`config.mk`:
```
export PLATFORM = ihp-sg13g2
export DESIGN_NAME = fetch_unit
export DESIGN_NICKNAME = d
export VERILOG_FILES = /design/src/rtl/fetch_unit.sv
export SDC_FILE = /design/constraint.sdc
export NUM_CORES = 1
export LEC_CHECK = 0
export BUFFER_PORTS_ARGS = -buffer_cell sg13g2_buf_4
export CORE_MARGIN = 20
export CORE_UTILIZATION = 46
export DETAILED_ROUTE_END_ITERATION = 7
export PLACE_DENSITY = 0.82
export SYNTH_ARGS = -nofsm -noshare
export SYNTH_HDL_FRONTEND = slang
export SYNTH_SLANG_ARGS = --single-unit
```
`constraint.sdc`:
```
create_clock -name clk -period 1.1 [get_ports clk]
set_input_delay 0 -clock clk [delete_from_list [all_inputs] [get_ports clk]]
set_output_delay 0 -clock clk [all_outputs]
set_load 0.1 [all_outputs]
```
`src/rtl/fetch_unit.sv`:
```
// Instruction-fetch stage: owns the PC, addresses the instruction memory and
// registers the returned word into the IF/ID pipeline register.
//
// Control semantics: there is no valid/ready handshake with the instruction
// memory. It answers imem_pc combinationally in the same cycle. The decoder
// side sees if_id_valid, and a word is delivered on every edge that is not
// reset, redirect, done-hold or stall. Priority per edge is
// rst > redirect > fetch_done hold > stall > advance.
module fetch_unit #(
    parameter int                PC_W     = 8,
    parameter int                INSTR_W  = 32,
    parameter logic [PC_W-1:0]   RESET_PC = 8'h00,
    parameter logic [PC_W-1:0]   LAST_PC  = 8'hFC,
    parameter int                CNT_W    = 16
) (
    input  logic                 clk,
    input  logic                 rst,
    input  logic                 stall,
    input  logic                 redirect,
    input  logic [PC_W-1:0]      redirect_pc,
    output logic [PC_W-1:0]      imem_pc,
    input  logic [INSTR_W-1:0]   imem_instr,
    output logic [PC_W-1:0]      if_id_pc,
    output logic [INSTR_W-1:0]   if_id_instr,
    output logic                 if_id_valid,
    output logic                 fetch_done,
    output logic [CNT_W-1:0]     fetch_count
);

    logic [PC_W-1:0]  pc;
    logic [PC_W-1:0]  redirect_aligned;
    logic [PC_W-1:0]  pc_plus4;
    logic [CNT_W-1:0] count_next;
    logic             at_last;

    // Derived values: word-aligned redirect target, sequential PC, saturating count.
    always_comb begin
        redirect_aligned = {redirect_pc[PC_W-1:2], 2'b00};
        pc_plus4         = pc + PC_W'(4);
        at_last          = (pc == LAST_PC);
        count_next       = fetch_count;
        if (fetch_count != {CNT_W{1'b1}}) begin
            count_next = fetch_count + CNT_W'(1);
        end
    end

    // PC, IF/ID register, end-of-program flag and delivery counter.
    always_ff @(posedge clk) begin
        if (rst) begin
            pc          <= RESET_PC;
            if_id_pc    <= '0;
            if_id_instr <= '0;
            if_id_valid <= 1'b0;
            fetch_done  <= 1'b0;
            fetch_count <= '0;
        end else if (redirect) begin
            // One bubble: the target word is fetched on the next edge.
            pc          <= redirect_aligned;
            if_id_valid <= 1'b0;
            fetch_done  <= 1'b0;
        end else if (fetch_done) begin
            // Program ended: keep PC parked on the last word, emit bubbles.
            if_id_valid <= 1'b0;
        end else if (!stall) begin
            if_id_pc    <= pc;
            if_id_instr <= imem_instr;
            if_id_valid <= 1'b1;
            fetch_count <= count_next;
            if (at_last) begin
                // Last word is delivered once; PC never wraps back to 0.
                fetch_done <= 1'b1;
            end else begin
                pc <= pc_plus4;
            end
        end
    end

    assign imem_pc = pc;

endmodule
```
`ihp-sg13g2_excerpts/config.mk`:
```
# From ihp-sg13g2/config.mk (excerpt)
# A value set with ?= is a default, which the design's own settings replace.
export DONT_USE_CELLS += \
sg13g2_lgcp_1 \
sg13g2_sighold \
sg13g2_slgcp_1 \
sg13g2_dfrbp_2
export MIN_ROUTING_LAYER    ?= Metal2
export MAX_ROUTING_LAYER    ?= Metal5
```
`ihp-sg13g2_excerpts/tech.lef`:
```
# From ihp-sg13g2/lef/sg13g2_tech.lef (excerpt)
LAYER Metal1
  TYPE ROUTING ;
  DIRECTION HORIZONTAL ;
  PITCH 0.42 ;
  WIDTH 0.16 ;
END Metal1
LAYER Metal2
  TYPE ROUTING ;
  DIRECTION VERTICAL ;
  PITCH 0.48 ;
  WIDTH 0.20 ;
END Metal2
LAYER Metal3
  TYPE ROUTING ;
  DIRECTION HORIZONTAL ;
  PITCH 0.42 ;
  WIDTH 0.20 ;
END Metal3
LAYER Metal4
  TYPE ROUTING ;
  DIRECTION VERTICAL ;
  PITCH 0.48 ;
  WIDTH 0.20 ;
END Metal4
LAYER Metal5
  TYPE ROUTING ;
  DIRECTION HORIZONTAL ;
  PITCH 0.42 ;
  WIDTH 0.20 ;
END Metal5
# From ihp-sg13g2/lef/sg13g2_stdcell.lef (excerpt)
SITE CoreSite
  CLASS CORE ;
  SIZE 0.48 BY 3.78 ;
END CoreSite
```
`ihp-sg13g2_excerpts/setRC.tcl`:
```
# From ihp-sg13g2/setRC.tcl (excerpt)
# kohm/um and pF/um, for estimates until the routed wires are extracted.
set_layer_rc -layer Metal2 -resistance 2.53519E-03 -capacitance 1.69121E-04
set_layer_rc -layer Metal3 -resistance 1.54329E-03 -capacitance 1.82832E-04
set_layer_rc -layer Metal4 -resistance 6.31424E-04 -capacitance 1.66454E-04
set_layer_rc -layer Metal5 -resistance 6.84051E-04 -capacitance 8.57431E-05
set_wire_rc -signal -resistance 2.07259E-03 -capacitance 1.73072E-04
set_wire_rc -clock -resistance 2.48603E-03 -capacitance 1.44812E-04
```
`ihp-sg13g2_excerpts/cells.lib`:
```
/* An excerpt, not the whole library; the values are those that the flow read. Cells: for some kinds
   of gate, the type with the most total area after synthesis (run 1). Some cells of the worst setup
   path after layout (run 1) are included. Delay tables are given for some arcs of that path. The
   other tables are samples, cut to their first index points. Other cells, attributes and tables are
   omitted. */
/* ihp-sg13g2/lib/sg13g2_stdcell_typ_1p20V_25C.lib */
library (sg13g2_stdcell_typ_1p20V_25C) {
  delay_model : table_lookup;
  capacitive_load_unit (1,pf);
  leakage_power_unit : "1pW";
  time_unit : "1ns";
  voltage_unit : "1V";
  input_threshold_pct_fall : 50;
  input_threshold_pct_rise : 50;
  nom_temperature : 25;
  nom_voltage : 1.2;
  output_threshold_pct_fall : 50;
  output_threshold_pct_rise : 50;
  slew_lower_threshold_pct_fall : 20;
  slew_lower_threshold_pct_rise : 20;
  slew_upper_threshold_pct_fall : 80;
  slew_upper_threshold_pct_rise : 80;
  operating_conditions (sg13g2_stdcell_typ_1p20V_25C) {
    process : 1;
    temperature : 25;
    voltage : 1.2;
  }
  power_lut_template (POWER_7x7ds1) {
    variable_1 : input_transition_time;
    variable_2 : total_output_net_capacitance;
  }
  lu_table_template (TIMING_DELAY_7x7ds1) {
    variable_1 : input_net_transition;
    variable_2 : total_output_net_capacitance;
  }
  power_lut_template (passive_POWER_7x1ds1) {
    variable_1 : input_transition_time;
  }
  cell (sg13g2_a21oi_1) {
    area : 9.072;
    cell_leakage_power : 114.477;
    pin (Y) {
      direction : "output";
      function : "!((A1*A2)+B1)";
    }
    pin (A1) {
      direction : "input";
      capacitance : 0.00301392;
      rise_capacitance : 0.00298592;
      fall_capacitance : 0.00304192;
    }
    pin (A2) {
      direction : "input";
      capacitance : 0.00304949;
      rise_capacitance : 0.00309582;
      fall_capacitance : 0.00300316;
    }
    pin (B1) {
      direction : "input";
      capacitance : 0.00287829;
      rise_capacitance : 0.0029488;
      fall_capacitance : 0.00280779;
    }
  }
  cell (sg13g2_and4_1) {
    area : 14.5152;
    pin (X) {
      direction : "output";
      function : "(A*B*C*D)";
      timing () {
        related_pin : "A";
        timing_sense : positive_unate;
        timing_type : combinational;
        cell_rise (TIMING_DELAY_7x7ds1) {
          index_1 ("0.0186, 0.0966, 0.174, 0.3294, 0.6408, 1.263, 2.5074");
          index_2 ("0.001, 0.0234, 0.039, 0.0648, 0.108, 0.18, 0.3");
          values ( \
            "0.113783, 0.19665, 0.242218, 0.314731, 0.434768, 0.634549, 0.966897", \
            "0.14386, 0.227413, 0.2729, 0.345443, 0.465448, 0.665044, 0.997441", \
            "0.168425, 0.252895, 0.298685, 0.371451, 0.491633, 0.691146, 1.02355", \
            "0.205512, 0.291996, 0.338017, 0.410977, 0.531537, 0.730977, 1.06367", \
            "0.258575, 0.351427, 0.397371, 0.469836, 0.589715, 0.788515, 1.12142", \
            "0.332953, 0.439785, 0.486001, 0.559043, 0.678693, 0.87797, 1.20978", \
            "0.438103, 0.566954, 0.618976, 0.693217, 0.813993, 1.01386, 1.3455" \
          );
        }
      }
    }
    pin (A) {
      direction : "input";
      capacitance : 0.00236977;
      rise_capacitance : 0.0023564;
      fall_capacitance : 0.00238314;
    }
    pin (B) {
      direction : "input";
      capacitance : 0.00249579;
      rise_capacitance : 0.00253026;
      fall_capacitance : 0.00246131;
    }
    pin (C) {
      direction : "input";
      capacitance : 0.00249119;
      rise_capacitance : 0.00253497;
      fall_capacitance : 0.00244741;
    }
    pin (D) {
      direction : "input";
      capacitance : 0.00249915;
      rise_capacitance : 0.00255237;
      fall_capacitance : 0.00244592;
    }
  }
  cell (sg13g2_buf_2) {
    area : 9.072;
    pin (X) {
      direction : "output";
      function : "A";
      timing () {
        related_pin : "A";
        timing_sense : positive_unate;
        timing_type : combinational;
        cell_rise (TIMING_DELAY_7x7ds1) {
          index_1 ("0.0186, 0.0966, 0.174, 0.3294, 0.6408, 1.263, 2.5074");
          index_2 ("0.001, 0.0468, 0.078, 0.1296, 0.216, 0.36, 0.6");
          values ( \
            "0.0560683, 0.126202, 0.169967, 0.241918, 0.362315, 0.562233, 0.895548", \
            "0.0935084, 0.164723, 0.20844, 0.280341, 0.400506, 0.601202, 0.934418", \
            "0.117733, 0.190429, 0.234213, 0.306203, 0.42641, 0.626761, 0.960431", \
            "0.152792, 0.229717, 0.272788, 0.344359, 0.46425, 0.664215, 0.997503", \
            "0.200937, 0.287749, 0.330368, 0.401223, 0.520785, 0.719891, 1.05289", \
            "0.26609, 0.368462, 0.411913, 0.48229, 0.601108, 0.800279, 1.13212", \
            "0.354724, 0.48041, 0.528316, 0.600564, 0.719995, 0.917843, 1.24889" \
          );
        }
      }
    }
    pin (A) {
      direction : "input";
      capacitance : 0.00261926;
      rise_capacitance : 0.002663;
      fall_capacitance : 0.00257552;
    }
  }
  cell (sg13g2_dfrbpq_1) {
    area : 48.9888;
    cell_leakage_power : 510.516;
    pin (Q) {
      direction : "output";
      function : "IQ";
    }
    pin (CLK) {
      direction : "input";
      capacitance : 0.00276968;
      rise_capacitance : 0.00296935;
      fall_capacitance : 0.00253673;
      internal_power () {
        rise_power (passive_POWER_7x1ds1) {
          index_1 ("0.0186, 0.0966");
          values ( \
            "0.0110468, 0.0106605" \
          );
        }
      }
    }
    pin (D) {
      direction : "input";
      capacitance : 0.00141962;
      rise_capacitance : 0.00140953;
      fall_capacitance : 0.00142972;
    }
    pin (RESET_B) {
      direction : "input";
      capacitance : 0.00508666;
      rise_capacitance : 0.00509659;
      fall_capacitance : 0.00507838;
    }
    ff (IQ,IQN) {
      clear : "RESET_B'";
      clocked_on : "CLK";
      next_state : "D";
    }
  }
  cell (sg13g2_nand2_1) {
    area : 7.2576;
    cell_leakage_power : 81.2456;
    pin (Y) {
      direction : "output";
      function : "!(A*B)";
      internal_power () {
        related_pin : "B";
        rise_power (POWER_7x7ds1) {
          index_1 ("0.0186, 0.0966");
          index_2 ("0.001, 0.0234");
          values ( \
            "0.00191815, 0.00206323", \
            "0.00176814, 0.00192937" \
          );
        }
      }
    }
    pin (A) {
      direction : "input";
      capacitance : 0.00288593;
      rise_capacitance : 0.00292764;
      fall_capacitance : 0.00284422;
    }
    pin (B) {
      direction : "input";
      capacitance : 0.00297812;
      rise_capacitance : 0.00309603;
      fall_capacitance : 0.0028602;
    }
  }
  cell (sg13g2_nor2_1) {
    area : 7.2576;
    cell_leakage_power : 82.9235;
    pin (Y) {
      direction : "output";
      function : "!(A+B)";
    }
    pin (A) {
      direction : "input";
      capacitance : 0.00304068;
      rise_capacitance : 0.00301218;
      fall_capacitance : 0.00306918;
    }
    pin (B) {
      direction : "input";
      capacitance : 0.00291906;
      rise_capacitance : 0.00299277;
      fall_capacitance : 0.00284534;
    }
  }
}
```
# Cells and area after synthesis (run 1), for the excerpt's cell types

Instances and area:

| library cell                  | number | area of all instances (µm²) |
|---|---|---|
| dfrbpq_1                      | 62     | 3037.3 |
| nand2_1                       | 84     | 609.6 |
| a21oi_1                       | 52     | 471.7 |
| nor2_1                        | 25     | 181.4 |
| and4_1                        | 4      | 58.1 |
| types not in the excerpt (22) | 93     | 905.3 |
| total                         | 320    | 5263.5 |

# Slew, load and delay along the final worst setup path (run 1)

Extracted parasitics: loads include the wires, and delays are computed at the effective capacitance, not at the whole load.

Path kind: register to register
Launch clock arrival: 0.3268 ns

Arcs:

| library cell | pins     | edge in and out | input wire delay (ns) | input slew (ns) | output load (pF) | arc delay (ns) |
|---|---|---|---|---|---|---|
| dfrbpq_2     | CLK -> Q | rise -> rise    | 0.0000                | 0.0322          | 0.0135           | 0.1935 |
| nand4_1      | D -> Y   | rise -> fall    | 0.0002                | 0.0408          | 0.0134           | 0.1895 |
| nor3_2       | B -> Y   | fall -> rise    | 0.0002                | 0.1775          | 0.0078           | 0.1372 |
| buf_2        | A -> X   | rise -> rise    | 0.0001                | 0.0993          | 0.0228           | 0.1280 |
| and4_1       | A -> X   | rise -> rise    | 0.0004                | 0.0579          | 0.0098           | 0.1617 |
| xnor2_1      | B -> Y   | rise -> rise    | 0.0001                | 0.0630          | 0.0044           | 0.0967 |
| nor2_1       | B -> Y   | rise -> fall    | 0.0000                | 0.0715          | 0.0023           | 0.0403 |

Arrival time: 1.2748 ns
Required time: 1.3072 ns
Slack: 0.0325 ns

==> results of run 1 <==
[timing repair]
| item | CTS | global route |
|---|---|---|
| gates resized for setup | 1 | 12 |
| endpoints found under the hold margin | 43 | 0 |
| gates cloned | 0 | 0 |
| pin swaps | 2 | 9 |
| hold buffers | 42 | 0 |
| setup buffers | 1 | 11 |
| setup endpoints to repair | 3 | 41 |
[kinds of logic after synthesis]
family | count (synthesis) | share of synthesized area (%)
xor+xnor | 6 | 1.65
buf+inv | 29 | 3.90
flops | 62 | 57.7
other cells | 2 | 0.276
simple gates | 159 | 25.1
compound gates | 59 | 10.3
mux | 3 | 1.03
[sequential cells by signal, indices dropped and copies added, names as in the netlist]
| name | count |
|---|---|
| if_id_instr | 32 |
| fetch_count | 16 |
| if_id_pc | 6 |
| imem_pc | 6 |
| fetch_done | 1 |
| if_id_valid | 1 |
[final cells by class]
cell class / instances / area share, %
clock inverter: 2 / 0.125
multi-input combinational: 227 / 23.6
inverter: 7 / 0.437
timing repair buffer: 195 / 29.6
clock buffer: 29 / 5.50
sequential: 62 / 35.3
tie: 66 / 5.50
[synthesized netlist by cell type, types with 3 or more instances]
cell type | n | share of area (%)
mux2_1 | 3 | 1.0
and4_1 | 4 | 1.1
nand4_1 | 5 | 1.0
and2_1 | 5 | 0.86
or2_1 | 3 | 0.52
dfrbpq_1 | 62 | 58
a22oi_1 | 3 | 0.62
a21oi_1 | 52 | 9.0
inv_1 | 7 | 0.72
nor3_1 | 13 | 2.2
o21ai_1 | 3 | 0.52
xnor2_1 | 6 | 1.7
nand2_1 | 84 | 12
buf_1 | 21 | 2.9
nor4_1 | 4 | 0.83
nor2_1 | 25 | 3.4
nand3_1 | 7 | 1.2
[layer usage]
layer / wire (µm) / global-route usage, % / up-vias / share of wire [%]
Metal1: - / - / 1577 / -
Metal2: 8120 / 24.9 / 1302 / 58
Metal3: 5420 / 12.1 / 60 / 39
Metal4: 383 / 0.279 / 0 / 2.7
Metal5: 0 / 0 / - / 0
[worst min path at each step]
| stage | slack, ns | endpoint | cells past startpoint | from |
|---|---|---|---|---|
| after global placement | 0.16 | if_id_valid | 2 | redirect |
| final | 0.22 | fetch_count[13] | 3 | rst |
| after CTS | 0.20 | fetch_count[13] | 3 | rst |
| after detailed placement | 0.16 | if_id_valid | 2 | redirect |
| after floorplan | 0.11 | if_id_instr[0] | 2 | imem_instr[0] |
| after global routing | 0.20 | if_id_instr[2] | 4 | imem_instr[2] |
[report_power, final]
group / internal [W] / switching, W / total, W
registers: 0.00315 / 0.0000336 / 0.00318
logic: 0.000276 / 0.000469 / 0.000745
clock network: 0.00122 / 0.000681 / 0.00190
[worst min-delay path, delay by kind of cell]
family | cells | cell delay (ns)
buffers and inverters | 2 | 0.47
AND/OR/NAND/NOR | 1 | 0.04
[through the flow]
step | utilization (%) | TNS [ns]
global route | 80.1 | -0.135
detailed placement | 68.1 | -0.00984
finish | 80.1 | 0
global placement | 68.1 | 0
floorplan | - | -1.00
CTS | 79.0 | 0
==> summary.txt, run 1 <==
Critical path
  • Critical path's largest stage delay: about 0.19 ns
  • Crit path depth: 6
  • Arrival time worst endpoint: between 1 and 1.5 ns
  • Peak fanout along the critical path: 6
  • CP required: around 1.3 ns
  • CP max stage cell: dfrbpq_2
  • FF-to-FF Start: fetch_count[3]
  • CP Launch Point: fetch_count[3]
  • Setup CP Type: register to register
  • Worst R2R Path Depth: 6
  • Cells along the critical path: nand4_1 -> nor3_2 -> buf_2 -> and4_1 -> xnor2_1 -> nor2_1
  • Critical Path End: fetch_count[12]
  • Reg-to-reg setup timing slack: about 0.032 ns
  • Buf+Inv Stages, Crit Path: 1
  • CP endpoint kind: register
  • Startpoint types: register
  • Worst R2R End: fetch_count[12]
  • CP top delay family: simple AND/OR/NAND/NOR gates

Timing
  • Achievable Freq: approximately 0.94 GHz
  • Max-fanout violation count: 1
  • Clock skew: around 0.0036 ns
  • Setup violators final: 0
  • Period utilization: 97.0%
  • Max-slew violations: 0
  • Worst setup margin: approximately 0.032 ns
  • Worst hold slack: approximately 0.22 ns
  • Worst Tran Pin Value: roughly 0.19 ns
  • Number of hold violations in the final report: 0
  • Period minus WS final: between 1 and 1.5 ns
  • Slew margin rel.: between 90% and 100%
  • RSZ-0062 raised after global routing: yes

Route
  • DR iter-0 viols: between 150 and 200
  • Residual DRC count: 0
  • WL/cell: 23.7 µm
  • Antenna-violating nets left: 0
  • Via count: 2939
  • First-pass detailed-route iteration total: 4
  • Detailed Route WL: about 14000 µm
  • Vias per Instance: 5.00

Pwr
  • PnR Total Power: 0.00583 W
  • Power per Cell Area: 669 mW/mm²
  • Peak supply drop: 0.00910 V
  • P_leak: approximately 210 nW

Clock network
  • CTS Sinks: slightly above 60
  • Deepest clock path buffer count: 2
  • Root Driver: buf_4
  • Htree depth: 4
  • Total CTS buffers: 17
  • TritonCTS clock tree: done
  • Clock Pin Slew Worst Setup and Hold Paths: 0.03 ns
  • Worst-skew pair later-pin latency: between 0.3 and 0.4 ns

Logic synthesis
  • Syn avg cell area: ~16 µm²
  • Distinct cells, synth: 27
  • Seq/Total Area, Yosys: about 58%
  • Synth Flop Type: dfrbpq_1
  • FF+latch count, synth: 62
  • Post-Synthesis Cells: between 300 and 400
  • Yosys Warn Count: 1
  • Mapped cell area: 0.00526 mm²

Cells and area
  • Total Nets Final: 620
  • Commonest cells after routing, fill and taps aside: buf_4, nand2_1, tiehi
  • Multi-input gate area: about 0.0021 mm²
  • Post-Layout Cell Count: 588
  • Commonest non-fill, non-tap cell in the layout: buf_4
  • Fill cells: 452
  • FF/Latch Area: 0.00307 mm²
  • P&R area growth vs syn: 65.5%
  • ANT cells: 0
  • Non-Filler Cell Area, Final: 0.00871 mm²
  • Share of layout cells above drive strength 1: between 20 and 30%

GRT
  • Initial antenna violation count: 0
  • First-pass GRT wire length: between 20000 and 25000 µm
  • Gr usage total: roughly 9%
  • Largest net degree at the start of global routing: 17
  • Vias in the first global route: 3082
  • Grt total ovfl: 0

Floorplan
  • Die Ht: ~150 µm
  • Core area: about 0.011 mm²
  • Site Rows: 27
  • Die Width: roughly 150 µm
  • TAP cells: 0
  • Initial Util: between 40% and 50%
  • IO Pins: between 100 and 150
  • Die area: 0.0216 mm²

Placement
  • Post-DP Area: between 0.007 and 0.008 mm²
  • Routability cong.: about 0.54
  • Placed wire-length estimate: between 9000 and 10000 µm
  • Post-Place Setup Slack: -0.00555 ns
  • Placed cell count: between 500 and 600
  • Port Buffers: between 100 and 150

Run status
  • Failing checks: fanout limit
  • Outcome: finished with violations

Worst hold path
  • Min-Delay Path Class: input port to register

Flow run
  • Max cap viols: 0
No activity file was read; power rests on OpenSTA's default activity.
==> run 2: changes to the inputs <==
- MAX_ROUTING_LAYER: default -> Metal4
- RECOVER_POWER: default -> 50
==> summary.txt, run 2 (synthesis results as in run 1) <==
Critical path
  • Setup CP Type: register to register
  • Reg-to-reg setup timing slack: 0.03 ns (about the same)
  • Peak fanout along the critical path: 6 (unchanged)
  • Cells along the critical path: nand4_1 -> nor3_2 -> buf_2 -> and4_1 -> xnor2_1 -> nor2_1
  • CP top delay family: simple AND/OR/NAND/NOR gates
  • CP required: 1.31 ns (about the same)
  • Worst R2R Path Depth: 6 (unchanged)
  • Buf+Inv Stages, Crit Path: 1 (unchanged)
  • CP max stage cell: dfrbpq_2
  • Worst R2R End: fetch_count[12]
  • FF-to-FF Start: fetch_count[3]
  • Crit path depth: 6 (unchanged)
  • Critical path's largest stage delay: 0.20 ns (about the same)
  • Critical Path End: fetch_count[12]
  • CP Launch Point: fetch_count[3]
  • Startpoint types: register
  • CP endpoint kind: register
  • Arrival time worst endpoint: 1.28 ns (about the same)

Clock network
  • TritonCTS clock tree: done
  • Worst-skew pair later-pin latency: 0.33 ns (about the same)
  • Total CTS buffers: 17 (unchanged)
  • Deepest clock path buffer count: 2 (unchanged)
  • CTS Sinks: 62 (unchanged)
  • Root Driver: buf_4
  • Clock Pin Slew Worst Setup and Hold Paths: 0.03 ns (about the same)
  • Htree depth: 4 (unchanged)

Floorplan
  • TAP cells: 0 (unchanged)
  • IO Pins: 110 (unchanged)
  • Site Rows: 27 (unchanged)
  • Core area: 0.0109 mm² (unchanged)
  • Die area: 0.0216 mm² (unchanged)
  • Die Ht: 147 µm (unchanged)
  • Initial Util: 48.4% (unchanged)
  • Die Width: 147 µm (unchanged)

GRT
  • Gr usage total: 12.4% (+3.5 points)
  • Metal4 GRT Util: 0.279% (unchanged)
  • Busiest grt layer: Metal2
  • Grt total ovfl: 0 (unchanged)
  • Largest net degree at the start of global routing: 17 (unchanged)
  • Initial antenna violation count: 0 (unchanged)
  • Metal3 Use GR: 12.1% (-0.016 points)
  • Metal2 global-route usage: 24.9% (unchanged)
  • First-pass GRT wire length: 21200 µm (+0.38%)
  • Vias in the first global route: 3102 (+0.65%)

Cells and area
  • Fill cells: 489 (+8.2%)
  • Total Nets Final: 623 (+0.48%)
  • Largest regs: if_id_instr: 32 flops, fetch_count: 16 flops
  • Max reg flops: 32 (unchanged)
  • Commonest cells after routing, fill and taps aside: buf_1, nand2_1, tiehi
  • Multi-input gate area: 0.00205 mm² (unchanged)
  • Non-Filler Cell Area, Final: 0.00841 mm² (-3.5%)
  • FF/Latch Area: 0.00307 mm² (unchanged)
  • Commonest non-fill, non-tap cell in the layout: buf_1
  • ANT cells: 0 (unchanged)
  • Top reg by flops: if_id_instr
  • P&R area growth vs syn: 59.8%
  • Share of layout cells above drive strength 1: 20.0% (-7.6 points)

Route
  • Via count: 2983 (+1.5%)
  • First-pass detailed-route iteration total: 4 (unchanged)
  • DR iter-0 viols: 170 (+4.9%)
  • Antenna-violating nets left: 0 (unchanged)
  • Vias per Instance: 5.05 (+0.98%)
  • WL/cell: 23.7 µm (+0.12%)
  • Residual DRC count: 0 (unchanged)
  • Detailed Route WL: 14000 µm (+0.63%)

Timing
  • RSZ-0062 raised after global routing: yes
  • Period minus WS final: 1.07 ns (-0.000503 ns)
  • Slew margin rel.: 82.0% (-10 points)
  • Clock skew: 0.00323 ns (-0.000391 ns)
  • Worst setup margin: 0.0330 ns (+0.000503 ns)
  • Period utilization: 97.0% (about the same)
  • Setup violators final: 0 (unchanged)
  • Max-fanout violation count: 1 (unchanged)
  • Achievable Freq: 0.937 GHz (about the same)
  • Worst Tran Pin Value: 0.450 ns (+0.261 ns)
  • Max-slew violations: 0 (unchanged)
  • Number of hold violations in the final report: 0 (unchanged)

Placement
  • Routability cong.: 0.666 (+24%)
  • Post-Place Setup Slack: -0.00555 ns (unchanged)
  • Port Buffers: 103 (unchanged)
  • Placed wire-length estimate: 9700 µm (unchanged)
  • Post-DP Area: 0.00741 mm² (unchanged)

Run status
  • Outcome: finished with violations
  • Failing checks: fanout limit

Worst hold path
  • Min-Delay Path Class: input port to register

Pwr
  • Peak supply drop: 0.0245 V (+170%)
  • Power per Cell Area: 688 mW/mm² (+2.9%)
  • PnR Total Power: 0.00579 W (-0.66%)
  • P_leak: 215 nW (+2.7%)

Flow run
  • Max cap viols: 0 (unchanged)
run 2: changes by cell type in the layout (fill, tap and decap cells not counted):
cell	change
buf_4	-45
buf_2	+1
buf_1	+47
run 2: repair_timing:
action | 4_1_cts | 5_1_grt
gates cloned | 0 | 0
endpoints found under the setup margin | 3 | 41
setup buffers | 1 | 14
pin swaps | 2 | 17
resized for setup | 1 | 13
endpoints found under the hold margin | 43 | 0
hold buffers | 42 | 0
run 2: cell type report:
| cell class | count | area share (%) |
|---|---|---|
| Sequential cell | 62 | 36.5 |
| Inverter | 7 | 0.453 |
| Multi-Input combinational cell | 227 | 24.4 |
| Clock inverter | 2 | 0.129 |
| Timing Repair Buffer | 198 | 27.1 |
| Clock buffer | 29 | 5.70 |
| Tie cell | 66 | 5.70 |
run 2: metal layers:
layer   routed length, µm  vias to the layer above
Metal1                  -                     1581
Metal2               8140                     1316
Metal3               5430                       86
Metal4                447                        0
Metal5                  0                        -
run 2: worst min-delay path by stage:
stage | depth (start not counted) | slack [ns] | to | startpoint
2_1_floorplan | 2 | 0.11 | if_id_instr[0] | imem_instr[0]
3_3_place_gp | 2 | 0.16 | if_id_valid | redirect
3_5_place_dp | 2 | 0.16 | if_id_valid | redirect
4_1_cts | 3 | 0.20 | fetch_count[13] | rst
5_1_grt | 4 | 0.20 | if_id_instr[2] | imem_instr[2]
6_report | 3 | 0.21 | fetch_count[13] | rst
run 2: per-stage QoR:
step / hold WS (ns) / setup TNS, ns / util, % / cells
after floorplan: 0.106 / -1.00 / - / 384
after global placement: 0.156 / 0 / 68.1 / 503
after detailed placement: 0.158 / -0.00984 / 68.1 / 503
after CTS: 0.200 / 0 / 79.0 / 577
after global routing: 0.197 / -0.152 / 77.3 / 591
final: 0.211 / 0 / 77.3 / 591
run 2: where the power goes:
part	switching, W	internal [W]
clock	0.000681	0.00122
sequential	0.0000305	0.00315
combinational	0.000469	0.000240
total	0.00118	0.00461
run 2: tightest hold or removal path, cell delays in order:
cell and delay, ns:
dlygate4sd3_1 0.35, buf_4 0.11, nor2_1 0.04
==> run 3: changes to the inputs <==
- CORE_UTILIZATION: 46 -> 47
- CTS_BUF_LIST: default -> sg13g2_buf_2
- PLACE_DENSITY: 0.82 -> 0.83
==> summary.txt, run 3 (synthesis results as in run 1) <==
Critical path
  • CP top delay family: simple AND/OR/NAND/NOR gates
  • Worst R2R End: fetch_count[13]
  • Critical path's largest stage delay: 0.22 ns (+0.02 ns)
  • CP max stage cell: dfrbpq_2
  • Worst R2R Path Depth: 6 (unchanged)
  • Buf+Inv Stages, Crit Path: 1 (unchanged)
  • Peak fanout along the critical path: 4 (-2)
  • Setup CP Type: register to register
  • CP endpoint kind: register
  • FF-to-FF Start: fetch_count[1]
  • Startpoint types: register
  • Reg-to-reg setup timing slack: -0.009 ns (-0.04 ns)
  • Cells along the critical path: nand4_1 -> nor3_2 -> buf_2 -> nand3_1 -> mux2_1 -> nor2_1
  • CP required: 1.30 ns (about the same)
  • Arrival time worst endpoint: 1.31 ns (+0.03 ns)

Timing
  • Number of hold violations in the final report: 0 (unchanged)
  • Setup violators final: 3 (+3)
  • RSZ-0062 raised after global routing: yes
  • Worst setup margin: -0.00880 ns (-0.0418 ns)
  • Slew margin rel.: 82.2% (+0.12 points)
  • Clock skew: 0.0112 ns (+0.00795 ns)
  • Max-slew violations: 0 (unchanged)
  • Period utilization: 101% (+3.8 points)
  • Period minus WS final: 1.11 ns (+0.0418 ns)
  • Worst Tran Pin Value: 0.447 ns (-0.00312 ns)
  • Worst hold slack: 0.199 ns (-0.0123 ns)
  • Achievable Freq: 0.902 GHz (-3.8%)
  • Max-fanout violation count: 1 (unchanged)

GRT
  • Metal4 GRT Util: 0% (-0.28 points)
  • Busiest grt layer: Metal2
  • Vias in the first global route: 3022 (-2.6%)
  • Gr usage total: 12.3% (-0.096 points)
  • Metal3 Use GR: 11.7% (-0.38 points)
  • Largest net degree at the start of global routing: 17 (unchanged)
  • Initial antenna violation count: 0 (unchanged)
  • First-pass GRT wire length: 21000 µm (-1.2%)
  • Grt total ovfl: 0 (unchanged)
  • Metal2 global-route usage: 25.4% (+0.46 points)

Floorplan
  • Initial Util: 48.8% (+0.44 points)
  • TAP cells: 0 (unchanged)
  • Die Ht: 146 µm (-0.78%)
  • Die area: 0.0213 mm² (-1.6%)
  • Core area: 0.0108 mm² (-0.90%)
  • Die Width: 146 µm (-0.78%)
  • Site Rows: 27 (unchanged)
  • IO Pins: 110 (unchanged)

Route
  • Antenna-violating nets left: 0 (unchanged)
  • Metal3 routed WL: 5120 µm (-5.7%)
  • Detailed Route WL: 13600 µm (-3.2%)
  • DR iter-0 viols: 188 (+11%)
  • Residual DRC count: 0 (unchanged)
  • First-pass detailed-route iteration total: 4 (unchanged)
  • WL/cell: 23.0 µm (-2.9%)
  • Vias per Instance: 5.06 (+0.34%)
  • WL Metal4: 515 µm (+15%)
  • DRT Metal2 WL: 7930 µm (-2.5%)
  • Via count: 2983 (unchanged)

Run status
  • Outcome: finished with violations
  • Failing checks: fanout limit, setup timing

Cells and area
  • P&R area growth vs syn: 54.0%
  • Share of layout cells above drive strength 1: 20.9% (+0.92 points)
  • Fill cells: 498 (+1.8%)
  • Max reg flops: 32 (unchanged)
  • Largest regs: if_id_instr: 32 flops, fetch_count: 16 flops
  • ANT cells: 0 (unchanged)
  • Commonest non-fill, non-tap cell in the layout: buf_1
  • Top reg by flops: if_id_instr
  • Total Nets Final: 622 (-0.16%)
  • Commonest cells after routing, fill and taps aside: buf_1, nand2_1, tiehi

Clock network
  • TritonCTS clock tree: done
  • Root Driver: buf_2
  • CTS Sinks: 62 (unchanged)
  • Worst-skew pair later-pin latency: 0.32 ns (about the same)
  • Clock Pin Slew Worst Setup and Hold Paths: 0.06 ns (+0.03 ns)
  • Deepest clock path buffer count: 2 (unchanged)
  • Htree depth: 4 (unchanged)
  • Total CTS buffers: 17 (unchanged)

Pwr
  • Power per Cell Area: 605 mW/mm² (-12%)
  • P_leak: 219 nW (+2.0%)
  • Peak supply drop: 0.00997 V (-59%)
  • PnR Total Power: 0.00490 W (-15%)

Placement
  • Port Buffers: 103 (unchanged)
  • Routability cong.: 0.642 (-3.5%)
  • Placed wire-length estimate: 9790 µm (+0.90%)

Worst hold path
  • Hold Crit Endpoint: fetch_count[6]
  • Hold depth: 3 (unchanged)
  • Hold path startpoint: rst
  • Min-Delay Path Class: input port to register

Flow run
  • Max cap viols: 0 (unchanged)
==> run 3: cell types whose count changed in the layout (fill, tap and decap cells not counted), sizes merged <==
| cell | before | now |
|---|---|---|
| buf | 185 | 184 |
| dlygate4sd3 | 42 | 41 |
==> run 3: worst max-delay path by stage <==
stage / start / to / depth (start not counted)
2_1_floorplan: fetch_done / fetch_count[14] / 6
3_3_place_gp: fetch_count[3] / fetch_count[14] / 5
3_5_place_dp: fetch_count[3] / fetch_count[14] / 5
4_1_cts: fetch_count[3] / fetch_count[14] / 5
5_1_grt: fetch_count[1] / fetch_count[13] / 6
6_report: fetch_count[1] / fetch_count[13] / 6
==> run 3: per-layer routing <==
layer | vias up | share of wire [%]
Metal4 | 0 | 3.8
Metal5 | - | 0
Metal2 | 1324 | 58
Metal1 | 1575 | -
Metal3 | 84 | 38
==> run 3: through the flow <==
stage	cell area (µm²)	utilization, %	instances	setup TNS [ns]	setup WS (ns)
2_1_floorplan	5820	-	384	-1.00	-0.173
3_3_place_gp	7420	68.9	505	0	0.0685
3_5_place_dp	7420	68.9	505	0	0.0304
4_1_cts	8360	77.6	576	0	0.0165
5_1_grt	8100	75.2	589	-0.524	-0.111
6_report	8100	75.2	589	-0.0120	-0.00880
==> run 3: layout make-up <==
class | instances | area, µm² | share of cell area, %
clock buffer | 28 | 254 | 3.13
clock inverter | 2 | 10.9 | 0.134
inverter | 7 | 38.1 | 0.470
multi-input combinational | 227 | 2060 | 25.5
sequential | 62 | 3070 | 37.9
tie | 66 | 479 | 5.91
timing repair buffer | 197 | 2180 | 27.0
==> run 3: report_power, final <==
group	total (W)	internal (W)	switching, W
Combinational	0.000694	0.000229	0.000465
Sequential	0.00315	0.00312	0.0000273
Clock	0.00106	0.000494	0.000561
==> run 3: repair_timing <==
action | 4_1_cts | 5_1_grt
setup buffers | 0 | 13
resized for setup | 0 | 12
endpoints found under the hold margin | 48 | 0
setup endpoints to repair | 0 | 23
hold buffers | 41 | 0
==> run 3: worst reg2reg max path: stages (launching register included) <==
cell and delay [ns]:
dfrbpq_2 0.22, nand4_1 0.17, nor3_2 0.17, buf_2 0.13, nand3_1 0.11, mux2_1 0.15, nor2_1 0.05
